**src/rtl/receiver_pkg.sv**
```systemverilog
// Shared UART receive definitions: clock/FIFO defaults, frame-format codes,
// receiver FSM states and a 2-of-3 vote helper.
package receiver_pkg;

  localparam int SYSTEM_CLOCK_FREQ = 50_000_000;
  localparam int RX_FIFO_DEPTH     = 64;

  localparam logic [1:0] DW_5BIT = 2'd0;
  localparam logic [1:0] DW_6BIT = 2'd1;
  localparam logic [1:0] DW_7BIT = 2'd2;
  localparam logic [1:0] DW_8BIT = 2'd3;

  localparam logic [1:0] SB_1BIT = 2'd0;
  localparam logic [1:0] SB_2BIT = 2'd1;

  typedef enum logic [2:0] {
    IDLE,
    START,
    DATA,
    PARITY,
    STOP,
    WAIT_IDLE
  } receiver_fsm_e;

  function automatic logic majority3(input logic a, input logic b, input logic c);
    return (a & b) | (a & c) | (b & c);
  endfunction

endpackage

```
**src/rtl/receiver_if.sv**
```systemverilog
// Receiver-side bus: baud tick, serial line, frame format, FIFO read port and status pulses.
interface receiver_if;
  logic       ov_baud_rt_i;
  logic       rx_i;
  logic       rx_fifo_read_i;
  logic [1:0] data_width_i;
  logic [1:0] stop_bits_number_i;
  logic [1:0] parity_mode_i;
  logic [7:0] rx_data_o;
  logic       rx_done_o;
  logic       parity_err_o;
  logic       frame_err_o;
  logic       overrun_o;
  logic       cfg_req_slv_o;
  logic       rx_fifo_empty_o;
  logic       rx_fifo_full_o;

  modport slave (
    input  ov_baud_rt_i, rx_i, rx_fifo_read_i, data_width_i, stop_bits_number_i, parity_mode_i,
    output rx_data_o, rx_done_o, parity_err_o, frame_err_o, overrun_o, cfg_req_slv_o,
           rx_fifo_empty_o, rx_fifo_full_o
  );

  modport master (
    output ov_baud_rt_i, rx_i, rx_fifo_read_i, data_width_i, stop_bits_number_i, parity_mode_i,
    input  rx_data_o, rx_done_o, parity_err_o, frame_err_o, overrun_o, cfg_req_slv_o,
           rx_fifo_empty_o, rx_fifo_full_o
  );
endinterface

```
**src/rtl/receiver_fifo.sv**
```systemverilog
// First-word-fall-through synchronous FIFO holding received characters.
// The head is presented combinationally; an empty FIFO presents zero.
module receiver_fifo #(
  parameter int WIDTH = 8,
  parameter int DEPTH = 64
) (
  input  logic             clk_i,
  input  logic             rst_n_i,
  input  logic             i_push,
  input  logic [WIDTH-1:0] i_data,
  input  logic             i_pop,
  output logic [WIDTH-1:0] o_data,
  output logic             o_empty,
  output logic             o_full
);
  localparam int AW = $clog2(DEPTH);

  logic [WIDTH-1:0] r_mem [DEPTH];
  logic [AW:0]      r_wr_ptr;
  logic [AW:0]      r_rd_ptr;
  logic             w_do_pop;
  logic             w_do_push;

  assign o_empty   = (r_wr_ptr == r_rd_ptr);
  assign o_full    = (r_wr_ptr[AW] != r_rd_ptr[AW]) && (r_wr_ptr[AW-1:0] == r_rd_ptr[AW-1:0]);
  assign w_do_pop  = i_pop & ~o_empty;
  // A pop in the same cycle frees the slot a push into a full FIFO needs.
  assign w_do_push = i_push & (~o_full | w_do_pop);
  assign o_data    = o_empty ? '0 : r_mem[r_rd_ptr[AW-1:0]];

  always_ff @(posedge clk_i or negedge rst_n_i) begin
    if (!rst_n_i) begin
      r_wr_ptr <= '0;
      r_rd_ptr <= '0;
    end else begin
      if (w_do_push) r_wr_ptr <= r_wr_ptr + 1'b1;
      if (w_do_pop)  r_rd_ptr <= r_rd_ptr + 1'b1;
    end
  end

  // NOTE: storage is deliberately left out of reset; the pointers alone define
  // validity, and an empty FIFO forces the head to zero.
  always_ff @(posedge clk_i) begin
    if (w_do_push) r_mem[r_wr_ptr[AW-1:0]] <= i_data;
  end

endmodule

```
**src/rtl/receiver.sv**
```systemverilog
// UART receiver: 16x oversampled framing, parity/stop checks, FWFT RX FIFO and
// 10 ms line-low configuration-request detect. Define RX_MAJORITY_VOTE_EN for 2-of-3 bit voting.
module receiver #(
  parameter int RX_FIFO_DEPTH = receiver_pkg::RX_FIFO_DEPTH,
  parameter int COUNT_10MS    = receiver_pkg::SYSTEM_CLOCK_FREQ / 100
) (
  input  logic       clk_i,
  input  logic       rst_n_i,
  receiver_if.slave  bus
);
  import receiver_pkg::*;

  localparam int CW = $clog2(COUNT_10MS + 1);

  receiver_fsm_e r_state, w_state_nxt;

  logic       r_sync1, r_rx_s, r_rx_prev;
  logic [3:0] r_tick_cnt;
  logic [2:0] r_bit_cnt;
  logic       r_stop_cnt;
  logic [7:0] r_data;
  logic [1:0] r_dw, r_sb, r_pm;
  logic       r_par_flag, r_frm_flag;
  logic       r_done, r_par_err, r_frm_err, r_cfg_req;
  logic [CW-1:0] r_low_cnt;

  logic w_fall, w_bit, w_tick, w_dec7, w_dec15, w_full;
  logic w_cnt_clr, w_start, w_shift, w_par_chk, w_stop_smp, w_frame_end;

  assign w_tick  = bus.ov_baud_rt_i;
  assign w_fall  = r_rx_prev & ~r_rx_s;
  assign w_dec7  = w_tick && (r_tick_cnt == 4'd7);
  assign w_dec15 = w_tick && (r_tick_cnt == 4'd15);

  // NOTE: every clocked process uses non-blocking assignments so all registers
  // update together from pre-edge values.
  always_ff @(posedge clk_i or negedge rst_n_i) begin
    if (!rst_n_i) begin
      r_sync1   <= 1'b1;
      r_rx_s    <= 1'b1;
      r_rx_prev <= 1'b1;
    end else begin
      r_sync1   <= bus.rx_i;
      r_rx_s    <= r_sync1;
      r_rx_prev <= r_rx_s;
    end
  end

`ifdef RX_MAJORITY_VOTE_EN
  logic [1:0] r_hist;
  always_ff @(posedge clk_i or negedge rst_n_i) begin
    if (!rst_n_i)    r_hist <= 2'b11;
    else if (w_tick) r_hist <= {r_hist[0], r_rx_s};
  end
  assign w_bit = majority3(r_hist[1], r_hist[0], r_rx_s);
`else
  assign w_bit = r_rx_s;
`endif

  always_ff @(posedge clk_i or negedge rst_n_i) begin
    if (!rst_n_i) r_state <= IDLE;
    else          r_state <= w_state_nxt;
  end

  // NOTE: defaults first so no path through the case leaves a signal unassigned.
  always_comb begin
    w_state_nxt = r_state;
    w_cnt_clr   = 1'b0;
    w_start     = 1'b0;
    w_shift     = 1'b0;
    w_par_chk   = 1'b0;
    w_stop_smp  = 1'b0;
    w_frame_end = 1'b0;
    case (r_state)
      IDLE: if (w_fall) begin
        w_cnt_clr   = 1'b1;
        w_start     = 1'b1;
        w_state_nxt = START;
      end
      START: if (w_dec7) begin
        w_cnt_clr   = 1'b1;
        w_state_nxt = w_bit ? IDLE : DATA;
      end
      DATA: if (w_dec15) begin
        w_shift = 1'b1;
        if (r_bit_cnt == {1'b0, r_dw} + 3'd4) w_state_nxt = r_pm[1] ? STOP : PARITY;
      end
      PARITY: if (w_dec15) begin
        w_par_chk   = 1'b1;
        w_state_nxt = STOP;
      end
      STOP: if (w_dec15) begin
        w_stop_smp = 1'b1;
        if (!(r_sb == SB_2BIT && !r_stop_cnt)) begin
          w_frame_end = 1'b1;
          w_state_nxt = r_rx_s ? IDLE : WAIT_IDLE;
        end
      end
      WAIT_IDLE: if (r_rx_s) w_state_nxt = IDLE;
      default: w_state_nxt = IDLE;
    endcase
  end

  // Tick counter: the edge-detect clear wins over a coincident tick.
  always_ff @(posedge clk_i or negedge rst_n_i) begin
    if (!rst_n_i)       r_tick_cnt <= '0;
    else if (w_cnt_clr) r_tick_cnt <= '0;
    else if (w_tick)    r_tick_cnt <= r_tick_cnt + 4'd1;
  end

  always_ff @(posedge clk_i or negedge rst_n_i) begin
    if (!rst_n_i) begin
      r_data     <= '0;
      r_bit_cnt  <= '0;
      r_stop_cnt <= 1'b0;
      r_dw       <= DW_8BIT;
      r_sb       <= SB_1BIT;
      r_pm       <= 2'b10;
      r_par_flag <= 1'b0;
      r_frm_flag <= 1'b0;
      r_done     <= 1'b0;
      r_par_err  <= 1'b0;
      r_frm_err  <= 1'b0;
    end else begin
      r_done    <= w_frame_end;
      r_par_err <= w_frame_end & r_par_flag;
      r_frm_err <= w_frame_end & (r_frm_flag | ~w_bit);
      if (w_start) begin
        r_data     <= '0;
        r_bit_cnt  <= '0;
        r_stop_cnt <= 1'b0;
        r_par_flag <= 1'b0;
        r_frm_flag <= 1'b0;
        r_dw       <= bus.data_width_i;
        r_sb       <= bus.stop_bits_number_i;
        r_pm       <= bus.parity_mode_i;
      end
      if (w_shift) begin
        r_data[r_bit_cnt] <= w_bit;
        r_bit_cnt         <= r_bit_cnt + 3'd1;
      end
      if (w_par_chk) r_par_flag <= w_bit ^ (^r_data) ^ r_pm[0];
      if (w_stop_smp) begin
        r_stop_cnt <= 1'b1;
        if (!w_bit) r_frm_flag <= 1'b1;
      end
    end
  end

  // Configuration request: consecutive low clocks, one pulse, then saturate until the line rises.
  always_ff @(posedge clk_i or negedge rst_n_i) begin
    if (!rst_n_i) begin
      r_low_cnt <= '0;
      r_cfg_req <= 1'b0;
    end else begin
      r_cfg_req <= ~r_rx_s && (r_low_cnt == CW'(COUNT_10MS - 1));
      if (r_rx_s)                            r_low_cnt <= '0;
      else if (r_low_cnt != CW'(COUNT_10MS)) r_low_cnt <= r_low_cnt + 1'b1;
    end
  end

  receiver_fifo #(
    .WIDTH (8),
    .DEPTH (RX_FIFO_DEPTH)
  ) u_fifo (
    .clk_i   (clk_i),
    .rst_n_i (rst_n_i),
    .i_push  (r_done),
    .i_data  (r_data),
    .i_pop   (bus.rx_fifo_read_i),
    .o_data  (bus.rx_data_o),
    .o_empty (bus.rx_fifo_empty_o),
    .o_full  (w_full)
  );

  assign bus.rx_fifo_full_o = w_full;
  assign bus.rx_done_o      = r_done;
  assign bus.parity_err_o   = r_par_err;
  assign bus.frame_err_o    = r_frm_err;
  assign bus.overrun_o      = r_done & w_full & ~bus.rx_fifo_read_i;
  assign bus.cfg_req_slv_o  = r_cfg_req;

endmodule

```
**src/flat_wrapper.sv**
```systemverilog
// flat-port wrapper written by rule: the top's interface ports become plain ports
module receiver_flat import receiver_pkg::*;
#(
  parameter int RX_FIFO_DEPTH = receiver_pkg::RX_FIFO_DEPTH,
  parameter int COUNT_10MS    = receiver_pkg::SYSTEM_CLOCK_FREQ / 100
)
  (clk_i, rst_n_i, bus_ov_baud_rt_i, bus_rx_i, bus_rx_fifo_read_i, bus_data_width_i, bus_stop_bits_number_i, bus_parity_mode_i, bus_rx_data_o, bus_rx_done_o, bus_parity_err_o, bus_frame_err_o, bus_overrun_o, bus_cfg_req_slv_o, bus_rx_fifo_empty_o, bus_rx_fifo_full_o);
  receiver_if bus_i ();
  input  logic clk_i;
  input  logic rst_n_i;
  input wire logic [$bits(bus_i.ov_baud_rt_i)-1:0] bus_ov_baud_rt_i;
  input wire logic [$bits(bus_i.rx_i)-1:0] bus_rx_i;
  input wire logic [$bits(bus_i.rx_fifo_read_i)-1:0] bus_rx_fifo_read_i;
  input wire logic [$bits(bus_i.data_width_i)-1:0] bus_data_width_i;
  input wire logic [$bits(bus_i.stop_bits_number_i)-1:0] bus_stop_bits_number_i;
  input wire logic [$bits(bus_i.parity_mode_i)-1:0] bus_parity_mode_i;
  output wire logic [$bits(bus_i.rx_data_o)-1:0] bus_rx_data_o;
  output wire logic [$bits(bus_i.rx_done_o)-1:0] bus_rx_done_o;
  output wire logic [$bits(bus_i.parity_err_o)-1:0] bus_parity_err_o;
  output wire logic [$bits(bus_i.frame_err_o)-1:0] bus_frame_err_o;
  output wire logic [$bits(bus_i.overrun_o)-1:0] bus_overrun_o;
  output wire logic [$bits(bus_i.cfg_req_slv_o)-1:0] bus_cfg_req_slv_o;
  output wire logic [$bits(bus_i.rx_fifo_empty_o)-1:0] bus_rx_fifo_empty_o;
  output wire logic [$bits(bus_i.rx_fifo_full_o)-1:0] bus_rx_fifo_full_o;
  assign bus_i.ov_baud_rt_i = bus_ov_baud_rt_i;
  assign bus_i.rx_i = bus_rx_i;
  assign bus_i.rx_fifo_read_i = bus_rx_fifo_read_i;
  assign bus_i.data_width_i = bus_data_width_i;
  assign bus_i.stop_bits_number_i = bus_stop_bits_number_i;
  assign bus_i.parity_mode_i = bus_parity_mode_i;
  assign bus_rx_data_o = bus_i.rx_data_o;
  assign bus_rx_done_o = bus_i.rx_done_o;
  assign bus_parity_err_o = bus_i.parity_err_o;
  assign bus_frame_err_o = bus_i.frame_err_o;
  assign bus_overrun_o = bus_i.overrun_o;
  assign bus_cfg_req_slv_o = bus_i.cfg_req_slv_o;
  assign bus_rx_fifo_empty_o = bus_i.rx_fifo_empty_o;
  assign bus_rx_fifo_full_o = bus_i.rx_fifo_full_o;
  receiver #(.RX_FIFO_DEPTH(RX_FIFO_DEPTH), .COUNT_10MS(COUNT_10MS)) u_core (.clk_i(clk_i), .rst_n_i(rst_n_i), .bus(bus_i));
endmodule
```
**config.mk**
```make
export PLATFORM = ihp-sg13g2
export DESIGN_NAME = receiver_flat
export DESIGN_NICKNAME = d
export VERILOG_FILES = /design/src/rtl/receiver_pkg.sv /design/src/rtl/receiver_if.sv /design/src/rtl/receiver_fifo.sv /design/src/rtl/receiver.sv /design/src/flat_wrapper.sv
export SDC_FILE = /design/constraint.sdc
export NUM_CORES = 1
export LEC_CHECK = 0
export BUFFER_PORTS_ARGS = -buffer_cell sg13g2_buf_2
export CORE_ASPECT_RATIO = 0.6
export CORE_MARGIN = 25
export CORE_UTILIZATION = 30
export CTS_CLUSTER_SIZE = 5
export DETAILED_ROUTE_END_ITERATION = 6
export SLEW_MARGIN = 20
export SYNTH_ARGS = -nofsm -noshare
export SYNTH_HDL_FRONTEND = slang
export SYNTH_SLANG_ARGS = --single-unit
```
**constraint.sdc**
```tcl
create_clock -name clk_i -period 2.3 [get_ports clk_i]
set_input_delay 0.46 -clock clk_i [delete_from_list [all_inputs] [get_ports clk_i]]
set_output_delay 0.46 -clock clk_i [all_outputs]
set_load 0.05 [all_outputs]
```
==> results.md, run 1 <==
- Inst Count DP: 2636
- Post-DP HPWL: 75820 um
- Placed Area: 55100 um2
- Clock Path Buffers: 4
- Slowest cell delay on critical path: 230 ps
- Combinational share of power: 18.8%
- Worst setup SP type: flip-flop
- Slowest cell on the critical path: a221oi_1
- CTS root buffer: buf_16
- Largest net degree at the start of global routing: 17
- Cell variety after synth: 34
- CTS sink cnt: 579
- Tot Pwr: 36180 uW
- Crit Path Class: reg -> out
- Clk pin slew, worst setup/hold paths: 20 ps
- Synth Flop Type: dfrbpq_1
- Int Pwr: 29010 uW
- Full die area: 216100 um2
- Buffers & Inverters on Critical Path: 5
- Worst Skew: 52.44 ps
- Minimum clock period: 2404 ps
- Initial antenna violation count: 0
- Diodes inserted: 0
- Layout cell share with drive strength beyond 1: 13.63%
- Final count of negative-setup-slack endpoints: 8
- Cts bufs inserted: 165
- Vias in the first global route: 18950
- Core area: 169300 um2
- Lkg Pwr: 7.094 uW
- CTS tree: done
- Routed Antenna Nets: 0
- Crit path max fanout: 8
- Vias: 17020
- Hold Vio Cnt, Final: 0
- Post-synthesis cell area: 51270 um2
- Wire per inst: 36.15 um
- Cell depth of the worst setup path: 11
- CP Launch Point: u_core.u_fifo.r_rd_ptr[0]
- Starting Density: 30.28%
- Multiplexer area fraction after synthesis: 28.06%
- CP Capture Type: output pin
- Register-to-register setup slack: 360 ps
- Iter 0 DRT Violations: 690
- Seq pwr share: 38.7%
- Most common cell after layout, fill and taps aside: dfrbpq_1
- Max-fanout violation count: 1
- Worst relative slew slack: 64.64%
- Crit path DAT: 1940 ps
- Max-cap viol count: 0
- Design area: 64190 um2
- Top-Level Pins: 26
- Flop and latch count out of synthesis: 579
- Switching share of power: 19.79%
- Chip Width: 583.7 um
- Post-Route WL: 102300 um
- Main combinational cell family by area after synthesis: multiplexers
- Slew @ Worst Pin: 886.7 ps
- Critical path, cell by cell: buf_8 -> buf_16 -> buf_8 -> buf_2 -> nand2b_1 -> o21ai_1 -> a221oi_1 -> a21oi_1 -> and3_1 -> nor4_2 -> buf_8
- Non-filler cells, final: 2831
- First-pass GRT wire length: 148600 um
- Ys Warns: 1
- Compound-cell area share of the yosys netlist: 2.123%
- Fin Hold WS: 193.1 ps
- Total number of H-tree levels: 5
- HP Start: u_core.r_sync1
- Commonest cells after routing, fill and taps aside: 576 x dfrbpq_1, 542 x mux2_1, 512 x tiehi
- Clock power share: 42.5%
- Area share of and/or/nand/nor cells after synthesis: 6.398%
- Nets: 2831
- Fin. max-slew vios: 0
- Total GRT Usage: 6.049%
- Reg2reg start: u_core.u_fifo.r_rd_ptr[1]
- Hold Path Sink: u_core.r_rx_s
- Top cell by count, worst path: buf_8
- DR vias/cell: 6.010
- Synthesized area per cell: 25.18 um2
- GRT Residual Overflow: 0
- Maximum vdd drop: 7.465 mV
- Die H: 370.2 um
- DRT Pass-1 Iters: 5
- Area delta synth->final: 25.18%
- Post-route DRC violation count: 0
- Cell family with most CP delay: buffers and inverters
- Setup ws final: -103.9 ps
- Status: finished with violations
- Failing checks: fanout limit, setup timing
- Fin Setup TNS: -449.5 ps
- FMAX: 416.0 MHz
- Capturing point of the worst reg2reg path: u_core.u_fifo.r_mem[17][5]
- # port buffers: 25
- R2R depth: 10
- Power per cell area: 563.6 nW/um2
- Worst-Skew Late Latency: 420 ps
- Hold path cells: 0
- Worst endpoint required time: 1840 ps
- Tap cells: 0
- RePlAce Congestion: 0.4500
- HP Class: reg -> reg
- Sequential share of the synthesized area: 55.32%
- NetSw: 7159 uW
- Post-Syn Instances: 2036
- XOR/XNOR Fraction of Synth Area: 1.500%
- FP Rows: 84
- Final worst-path cycle share: 104.5%
- RSZ-0062 raised after global routing: yes
[timing repair]
item	4_1_cts	5_1_grt
endpoints found under the hold margin	0	5
setup endpoints to repair	8	9
resized for setup	111	16
pin swaps	21	9
hold buffers	0	5
cloned	0	0
setup buffers	8	4
[Yosys cell counts, types with 24 or more instances]
cell type  instances  area (um2)
buf_1            116       841.9
nand3_1           71       644.1
inv_1             24       130.6
mux2_1           543        9852
mux4_1           119        4534
nand2b_1          50       453.6
xnor2_1           28       406.4
dfrbpq_1         579       28360
nor2_1            67       486.3
nand2_1           52       377.4
xor2_1            25       362.9
buf_4             29       420.9
nand4_1           30       326.6
buf_2             39       353.8
buf_8             57        1344
o21ai_1           56       508.0
[sequential cells by signal (all words and copies together), names as in the netlist]
register	cells
u_core.u_fifo.r_mem	512
u_core.r_low_cnt	19
u_core.r_data	8
u_core.u_fifo.r_rd_ptr	7
u_core.u_fifo.r_wr_ptr	7
u_core.r_tick_cnt	4
u_core.r_bit_cnt	3
u_core.r_state	3
u_core.r_dw	2
u_core.r_pm	2
u_core.r_sb	2
u_core.bus.cfg_req_slv_o	1
u_core.bus.frame_err_o	1
u_core.bus.parity_err_o	1
u_core.bus.rx_done_o	1
u_core.r_frm_flag	1
u_core.r_par_flag	1
u_core.r_rx_prev	1
u_core.r_rx_s	1
u_core.r_stop_cnt	1
u_core.r_sync1	1
[logic make-up (layout without fill, tap and decap cells)]
family,after synthesis,in the layout
buf+inv,273,557
other cells,1,512
compound gates,106,106
simple gates,362,362
flops,579,579
xor+xnor,53,53
mux,662,662
[per-stage QoR]
stage / utilization, % / setup slack, ps
after floorplan: - / 116.9
after global placement: 32.54 / 48.38
after detailed placement: 32.54 / -84.66
after CTS: 37.77 / -169.5
after global routing: 37.91 / -256.8
final: 37.91 / -103.9
[power by group through the flow]
stage / combinational, uW / clock [uW] / sequential (uW)
2_1_floorplan: 4450 / 0 / 14000
3_3_place_gp: 5840 / 0 / 14100
3_5_place_dp: 5860 / 0 / 14100
4_1_cts: 6600 / 15500 / 14000
5_1_grt: 7050 / 16000 / 14000
6_report: 6790 / 15400 / 14000
[routing by layer]
metal   track usage (%)  routed length [um]  up-vias
Metal1                -                   -     8946
Metal2            11.04               42630     7879
Metal3            12.77               58210      174
Metal4          0.04001                1087       16
Metal5          0.07256                 422        -
[how the worst max path moves through the flow]
stage,endpoint
CTS,bus_rx_data_o[2]
global route,bus_rx_data_o[2]
finish,bus_rx_data_o[5]
floorplan,bus_rx_data_o[7]
global placement,bus_rx_data_o[4]
detailed placement,bus_rx_data_o[2]
[layout make-up]
type | count | area (um2)
multi-input combinational | 1183 | 19660
fill | 9969 | 105100
clock inverter | 1 | 5.443
sequential | 579 | 28370
tie | 512 | 3716
inverter | 26 | 148.8
clock buffer | 177 | 8029
timing repair buffer | 353 | 4257
(Power assumes the default switching activity.)
==> run 2: changes to the inputs <==
CELL_PAD_IN_SITES_DETAIL_PLACEMENT = 0   (was unset)
CELL_PAD_IN_SITES_GLOBAL_PLACEMENT = 1   (was unset)
PLACE_DENSITY_LB_ADDON = 0.1   (was unset)
==> results.md, run 2 (synthesis gave the netlist of run 1 again) <==
- Worst relative slew slack: 62.28%
- CTS tree: done
- Reg2reg start: u_core.u_fifo.r_rd_ptr[0]
- R2R depth: 15
- HP Class: in -> reg
- RePlAce Congestion: 0.4386
- Max-fanout violation count: 1
- Worst Skew: 11.68 ps
- Hold Vio Cnt, Final: 0
- Area delta synth->final: 25.60%
- First-pass GRT wire length: 164500 um
- Crit path DAT: 2150 ps
- CP Capture Type: output pin
- Layout cell share with drive strength beyond 1: 13.83%
- Max-cap viol count: 0
- CP Capture Point: bus_rx_data_o[7]
- Maximum vdd drop: 7.338 mV
- RSZ-0062 raised after global routing: yes
- Post-Route WL: 115500 um
- DR vias/cell: 5.986
- Register-to-register setup slack: 150 ps
- Total GRT Usage: 6.878%
- CTS root buffer: buf_16
- Nets: 2857
- Crit Path Class: reg -> out
- Post-route DRC violation count: 0
- Worst setup SP type: flip-flop
- Most common cell after layout, fill and taps aside: dfrbpq_1
- Setup ws final: -310.4 ps
- Slowest cell on the critical path: nor4_2
- Failing checks: fanout limit, setup timing
- Max reg flops: 512
- Capturing point of the worst reg2reg path: u_core.u_fifo.r_mem[57][3]
- Wire per inst: 40.42 um
- Clock Path Buffers: 4
- Power per cell area: 568.3 nW/um2
- Largest net degree at the start of global routing: 17
- Worst endpoint required time: 1840 ps
- Commonest cells after routing, fill and taps aside: 577 x dfrbpq_1, 539 x mux2_1, 512 x tiehi
- Die H: 370.2 um
- Tot Pwr: 36600 uW
- Slew @ Worst Pin: 945.9 ps
- Final worst-path cycle share: 113.5%
- Worst-Skew Late Latency: 410 ps
- Routed Antenna Nets: 0
- Cts bufs inserted: 165
- Tap cells: 0
- Slowest cell delay on critical path: 400 ps
- Crit path max fanout: 3
- Hold Buf Count CTS: 0
- Clk pin slew, worst setup/hold paths: 20 ps
- Inst Count DP: 2654
- # port buffers: 25
- Iter 0 DRT Violations: 585
- Post-DP HPWL: 86320 um
- Top cell by count, worst path: buf_16
- Total number of H-tree levels: 5
- CTS sink cnt: 579
- Non-filler cells, final: 2857
- CP Launch Point: u_core.u_fifo.r_rd_ptr[0]
- Fin Hold WS: 165.7 ps
- Starting Density: 30.28%
- Vias: 17100
- Diodes inserted: 0
- Core area: 169300 um2
- Vias in the first global route: 19350
- Top-Level Pins: 26
- Chip Width: 583.7 um
- Full die area: 216100 um2
- Lkg Pwr: 7.062 uW
- GRT Residual Overflow: 0
- FMAX: 383.1 MHz
- Final count of negative-setup-slack endpoints: 8
- Initial antenna violation count: 0
- Fin. max-slew vios: 0
- Minimum clock period: 2610 ps
- Status: finished with violations
- FP Rows: 84
- Dpl ws: -354.1 ps
- Critical path, cell by cell: buf_8 -> buf_16 -> buf_16 -> buf_16 -> mux4_1 -> mux4_1 -> o21ai_1 -> nor4_2 -> buf_8
- DRT Pass-1 Iters: 4
==> run 2: final cells by class <==
class,count,area [um2]
Multi-Input combinational cell,1183,19640
Fill cell,10090,104900
Timing Repair Buffer,379,4498
Clock buffer,177,8029
Inverter,26,147.0
Clock inverter,1,5.443
Sequential cell,579,28370
Tie cell,512,3716
==> run 2: critical path, delay by kind of cell (launching register included) <==
kind	cells	cell delay, ps
AOI/OAI and AO/OA	1	200
buffers and inverters	5	490
and+or+nand+nor	1	400
DFF	1	190
muxes	2	460
==> run 2: metal layers <==
| layer | vias to the layer above | global-route usage (%) | wire length, um |
|---|---|---|---|
| Metal4 | 0 | 0.03810 | 566 |
| Metal5 | - | 0 | 0 |
| Metal1 | 9029 | - | - |
| Metal3 | 89 | 14.14 | 64440 |
| Metal2 | 7985 | 13.14 | 50470 |
==> run 2: stage by stage <==
stage                     area, um2  utilization, %  setup TNS (ps)
after floorplan               54980               -               0
after global placement        55310           32.66          -419.7
after detailed placement      55310           32.66          -470.5
after CTS                     64300           37.97           -3043
after global routing          64400           38.03           -4152
final                         64400           38.03           -2178
==> run 2: power breakdown <==
group          internal (uW)  total, uW  switching (uW)
Clock                  11200      15400            4230
Combinational           4140       7210            3070
Sequential             13900      14000             103
Total                  29200      36600            7400
==> run 2: how the worst min path moves through the flow <==
stage / cells past startpoint / from / end
6_report: 2 / bus_rx_i / u_core.r_sync1
5_1_grt: 2 / bus_rx_i / u_core.r_sync1
3_3_place_gp: 0 / u_core.r_sync1 / u_core.r_rx_s
4_1_cts: 2 / bus_rx_i / u_core.r_sync1
3_5_place_dp: 0 / u_core.r_sync1 / u_core.r_rx_s
2_1_floorplan: 0 / u_core.r_sync1 / u_core.r_rx_s
==> run 2: what timing repair did <==
action	in CTS	in global routing
gates resized for setup	84	18
gates cloned	0	0
setup endpoints to repair	8	17
setup buffers	22	10
pin swaps	30	11
==> run 3: changes to the inputs <==
SYNTH_HIERARCHICAL = 1   (was unset)
==> results.md, run 3 <==
- Synth area leader: dfrbpq_1
- Hold path cells: 2
- Synthesized area per cell: 24.81 um2
- Post-DP HPWL: 86820 um
- Commonest cells after routing, fill and taps aside: 578 x dfrbpq_1, 536 x mux2_1, 512 x tiehi
- Area delta synth->final: 25.44%
- GRT Residual Overflow: 0
- Post-Route WL: 116600 um
- # port buffers: 25
- Diodes inserted: 0
- Sequential share of the synthesized area: 55.94%
- Post-route DRC violation count: 0
- DR vias/cell: 6.032
- Final worst-path cycle share: 106.5%
- Tap cells: 0
- Top-area cell type share of the netlist area: 55.94%
- RSZ-0062 raised after global routing: yes
- Routed Antenna Nets: 0
- Most common cell after layout, fill and taps aside: dfrbpq_1
- Full die area: 214000 um2
- Starting Density: 30.50%
- Worst-Skew Late Latency: 410 ps
- Routed wl Metal3: 64550 um
- Layout cell share with drive strength beyond 1: 13.51%
- Area share of and/or/nand/nor cells after synthesis: 6.828%
- Power per cell area: 578.1 nW/um2
- Maximum vdd drop: 43.35 mV
- FMAX: 408.3 MHz
- Lkg Pwr: 6.909 uW
- Main combinational cell family by area after synthesis: multiplexers
- Worst Skew: 16.98 ps
- Routed length on Metal2: 51360 um
- Top-Level Pins: 26
- CTS root buffer: buf_16
- CTS sink cnt: 579
- Commonest cells in the netlist: 579 x dfrbpq_1, 536 x mux2_1, 107 x mux4_1
- First-pass GRT wire length: 166700 um
- Crit Path Class: reg -> out
- Inst Count DP: 2672
- Chip Width: 580.8 um
- Post-Syn Instances: 2044
- HP Class: in -> reg
- Worst relative slew slack: 69.73%
- Status: finished with violations
- Die H: 368.5 um
- Vias in the first global route: 19570
- Worst setup SP type: flip-flop
- Combinational share of power: 19.9%
- Flop and latch count out of synthesis: 579
- Final count of negative-setup-slack endpoints: 8
- Worst endpoint required time: 1840 ps
- NetSw: 7783 uW
- Total number of H-tree levels: 5
- Max reg flops: 512
- Max-fanout violation count: 1
- Ys Warns: 5
- Nets: 2857
- Core area: 166300 um2
- Failing checks: fanout limit, setup timing
- Cell with the most instances after synthesis: dfrbpq_1
- Fin. max-slew vios: 0
- Non-filler cells, final: 2857
- Initial antenna violation count: 0
- Crit path DAT: 1990 ps
- Slowest cell delay on critical path: 220 ps
- Vias: 17230
- Fillers: 9870
- Minimum clock period: 2449 ps
- Hold Vio Cnt, Final: 0
- Register-to-register setup slack: 150 ps
- Compound-cell area share of the yosys netlist: 2.900%
- Clock Path Buffers: 4
- Footprint of the multi-input gates: 19600 um2
- Crit path max fanout: 8
- Switching share of power: 21.17%
- Cell variety after synth: 34
- Largest net degree at the start of global routing: 17
- Cts bufs inserted: 165
- Clk pin slew, worst setup/hold paths: 20 ps
- Post-synthesis cell area: 50710 um2
- FP Rows: 83
- Multiplexer area fraction after synthesis: 27.22%
- Sequential Area: 28370 um2
- Synth Flop Type: dfrbpq_1
- Ranking of synthesized cells by area: dfrbpq_1 56%, mux2_1 19%, mux4_1 8.0%
- Wire per inst: 40.82 um
- Slowest cell on the critical path: nor4_2
- Capturing point of the worst reg2reg path: u_core/u_fifo/r_mem[10][0]
- Tot Pwr: 36770 uW
- HP Start: bus_rx_i
- Max-cap viol count: 0
- Iter 0 DRT Violations: 521
- CTS tree: done
- Int Pwr: 28980 uW
- RePlAce Congestion: 0.4688
- R2R depth: 13
- Hold Path Sink: u_core/r_sync1
- Seq pwr share: 38.2%
- Setup ws final: -149.2 ps
- Critical path, cell by cell: buf_4 -> buf_8 -> buf_4 -> buf_2 -> mux4_1 -> nand2_1 -> a21oi_1 -> nor3_2 -> nor4_2 -> buf_2 -> buf_8
- Total GRT Usage: 7.039%
- Clock power share: 41.8%
- Routed length on Metal4: 702 um
- Slew @ Worst Pin: 758.9 ps
- XOR/XNOR Fraction of Synth Area: 1.489%
- Reg2reg start: u_core/u_fifo/r_rd_ptr[0]
- CP Capture Type: output pin
- DRT Pass-1 Iters: 4
[run 3: changes by cell type after synthesis, moves of 10 or more]
| cell | before | now |
|---|---|---|
| and3_1 | 14 | 4 |
| nand4_1 | 30 | 20 |
| mux4_1 | 119 | 107 |
| and2_1 | 13 | 25 |
| buf_1 | 116 | 105 |
| nand2b_1 | 50 | 60 |
| a22oi_1 | 5 | 29 |
| buf_8 | 57 | 41 |
[run 3: worst max path at each step]
| stage | slack, ps | cells after the start | end | from |
|---|---|---|---|---|
| 2_1_floorplan | 110 | 8 | bus_rx_data_o[1] | u_core/u_fifo/r_rd_ptr[2] |
| 3_3_place_gp | -130 | 10 | bus_rx_data_o[0] | u_core/u_fifo/r_rd_ptr[0] |
| 3_5_place_dp | -140 | 10 | bus_rx_data_o[0] | u_core/u_fifo/r_rd_ptr[0] |
| 4_1_cts | -270 | 10 | bus_rx_data_o[0] | u_core/u_fifo/r_rd_ptr[0] |
| 5_1_grt | -350 | 10 | bus_rx_data_o[2] | u_core/u_fifo/r_rd_ptr[0] |
| 6_report | -150 | 11 | bus_rx_data_o[0] | u_core/u_fifo/r_rd_ptr[2] |
[run 3: final cells by class]
cell class | instances | share of cell area, %
Clock buffer | 177 | 12.62
Clock inverter | 1 | 0.008558
Timing Repair Buffer | 348 | 5.928
Inverter | 21 | 0.1854
Sequential cell | 579 | 44.60
Multi-Input combinational cell | 1219 | 30.82
Tie cell | 512 | 5.842
[run 3: per-layer routing]
metal	vias up	part of all wire, %	GRT usage, %
Metal1	9066	-	-
Metal3	114	55	14.39
Metal2	8054	44	13.59
Metal4	0	0.60	0
Metal5	-	0	0
[run 3: logic make-up after synthesis]
logic type      Yosys count
buf+inv                 245
other cells               1
compound gates          140
xor+xnor                 52
mux                     643
flops                   579
simple gates            384
[run 3: power by group through the flow]
stage | Clock, uW | Sequential, uW | Combinational [uW]
floorplan | 0 | 14100 | 4470
global placement | 0 | 14200 | 6900
detailed placement | 0 | 14200 | 6860
CTS | 15500 | 14100 | 7290
global route | 16000 | 14100 | 7850
finish | 15400 | 14100 | 7330
[run 3: metrics by stage]
step | setup TNS (ps) | worst slack [ps] | cell area [um2] | util, % | hold slack, ps
6_report | -836.3 | -149.2 | 63610 | 38.26 | 178.9
4_1_cts | -1860 | -272.4 | 63400 | 38.14 | 93.41
5_1_grt | -2467 | -347.8 | 63610 | 38.26 | 87.80
3_3_place_gp | -203.2 | -132.6 | 54930 | 33.04 | 186.1
3_5_place_dp | -140.8 | -140.8 | 54930 | 33.04 | 184.2
2_1_floorplan | 0 | 105.5 | 54410 | - | 183.6
[run 3: what timing repair did]
action | in CTS | in global routing
hold buffers | 0 | 0
gates resized for setup | 77 | 25
cloned | 0 | 0
pin swaps | 28 | 22
endpoints found under the setup margin | 11 | 20
setup buffers | 3 | 4
[run 3: worst max-delay path, delay by kind of cell (launching register included)]
kind,cells,cell delay [ps]
buffers and inverters,6,780
multiplexers,1,180
AND/OR/NAND/NOR,3,340
AO/OA/AOI/OAI,1,90
flip-flops,1,200
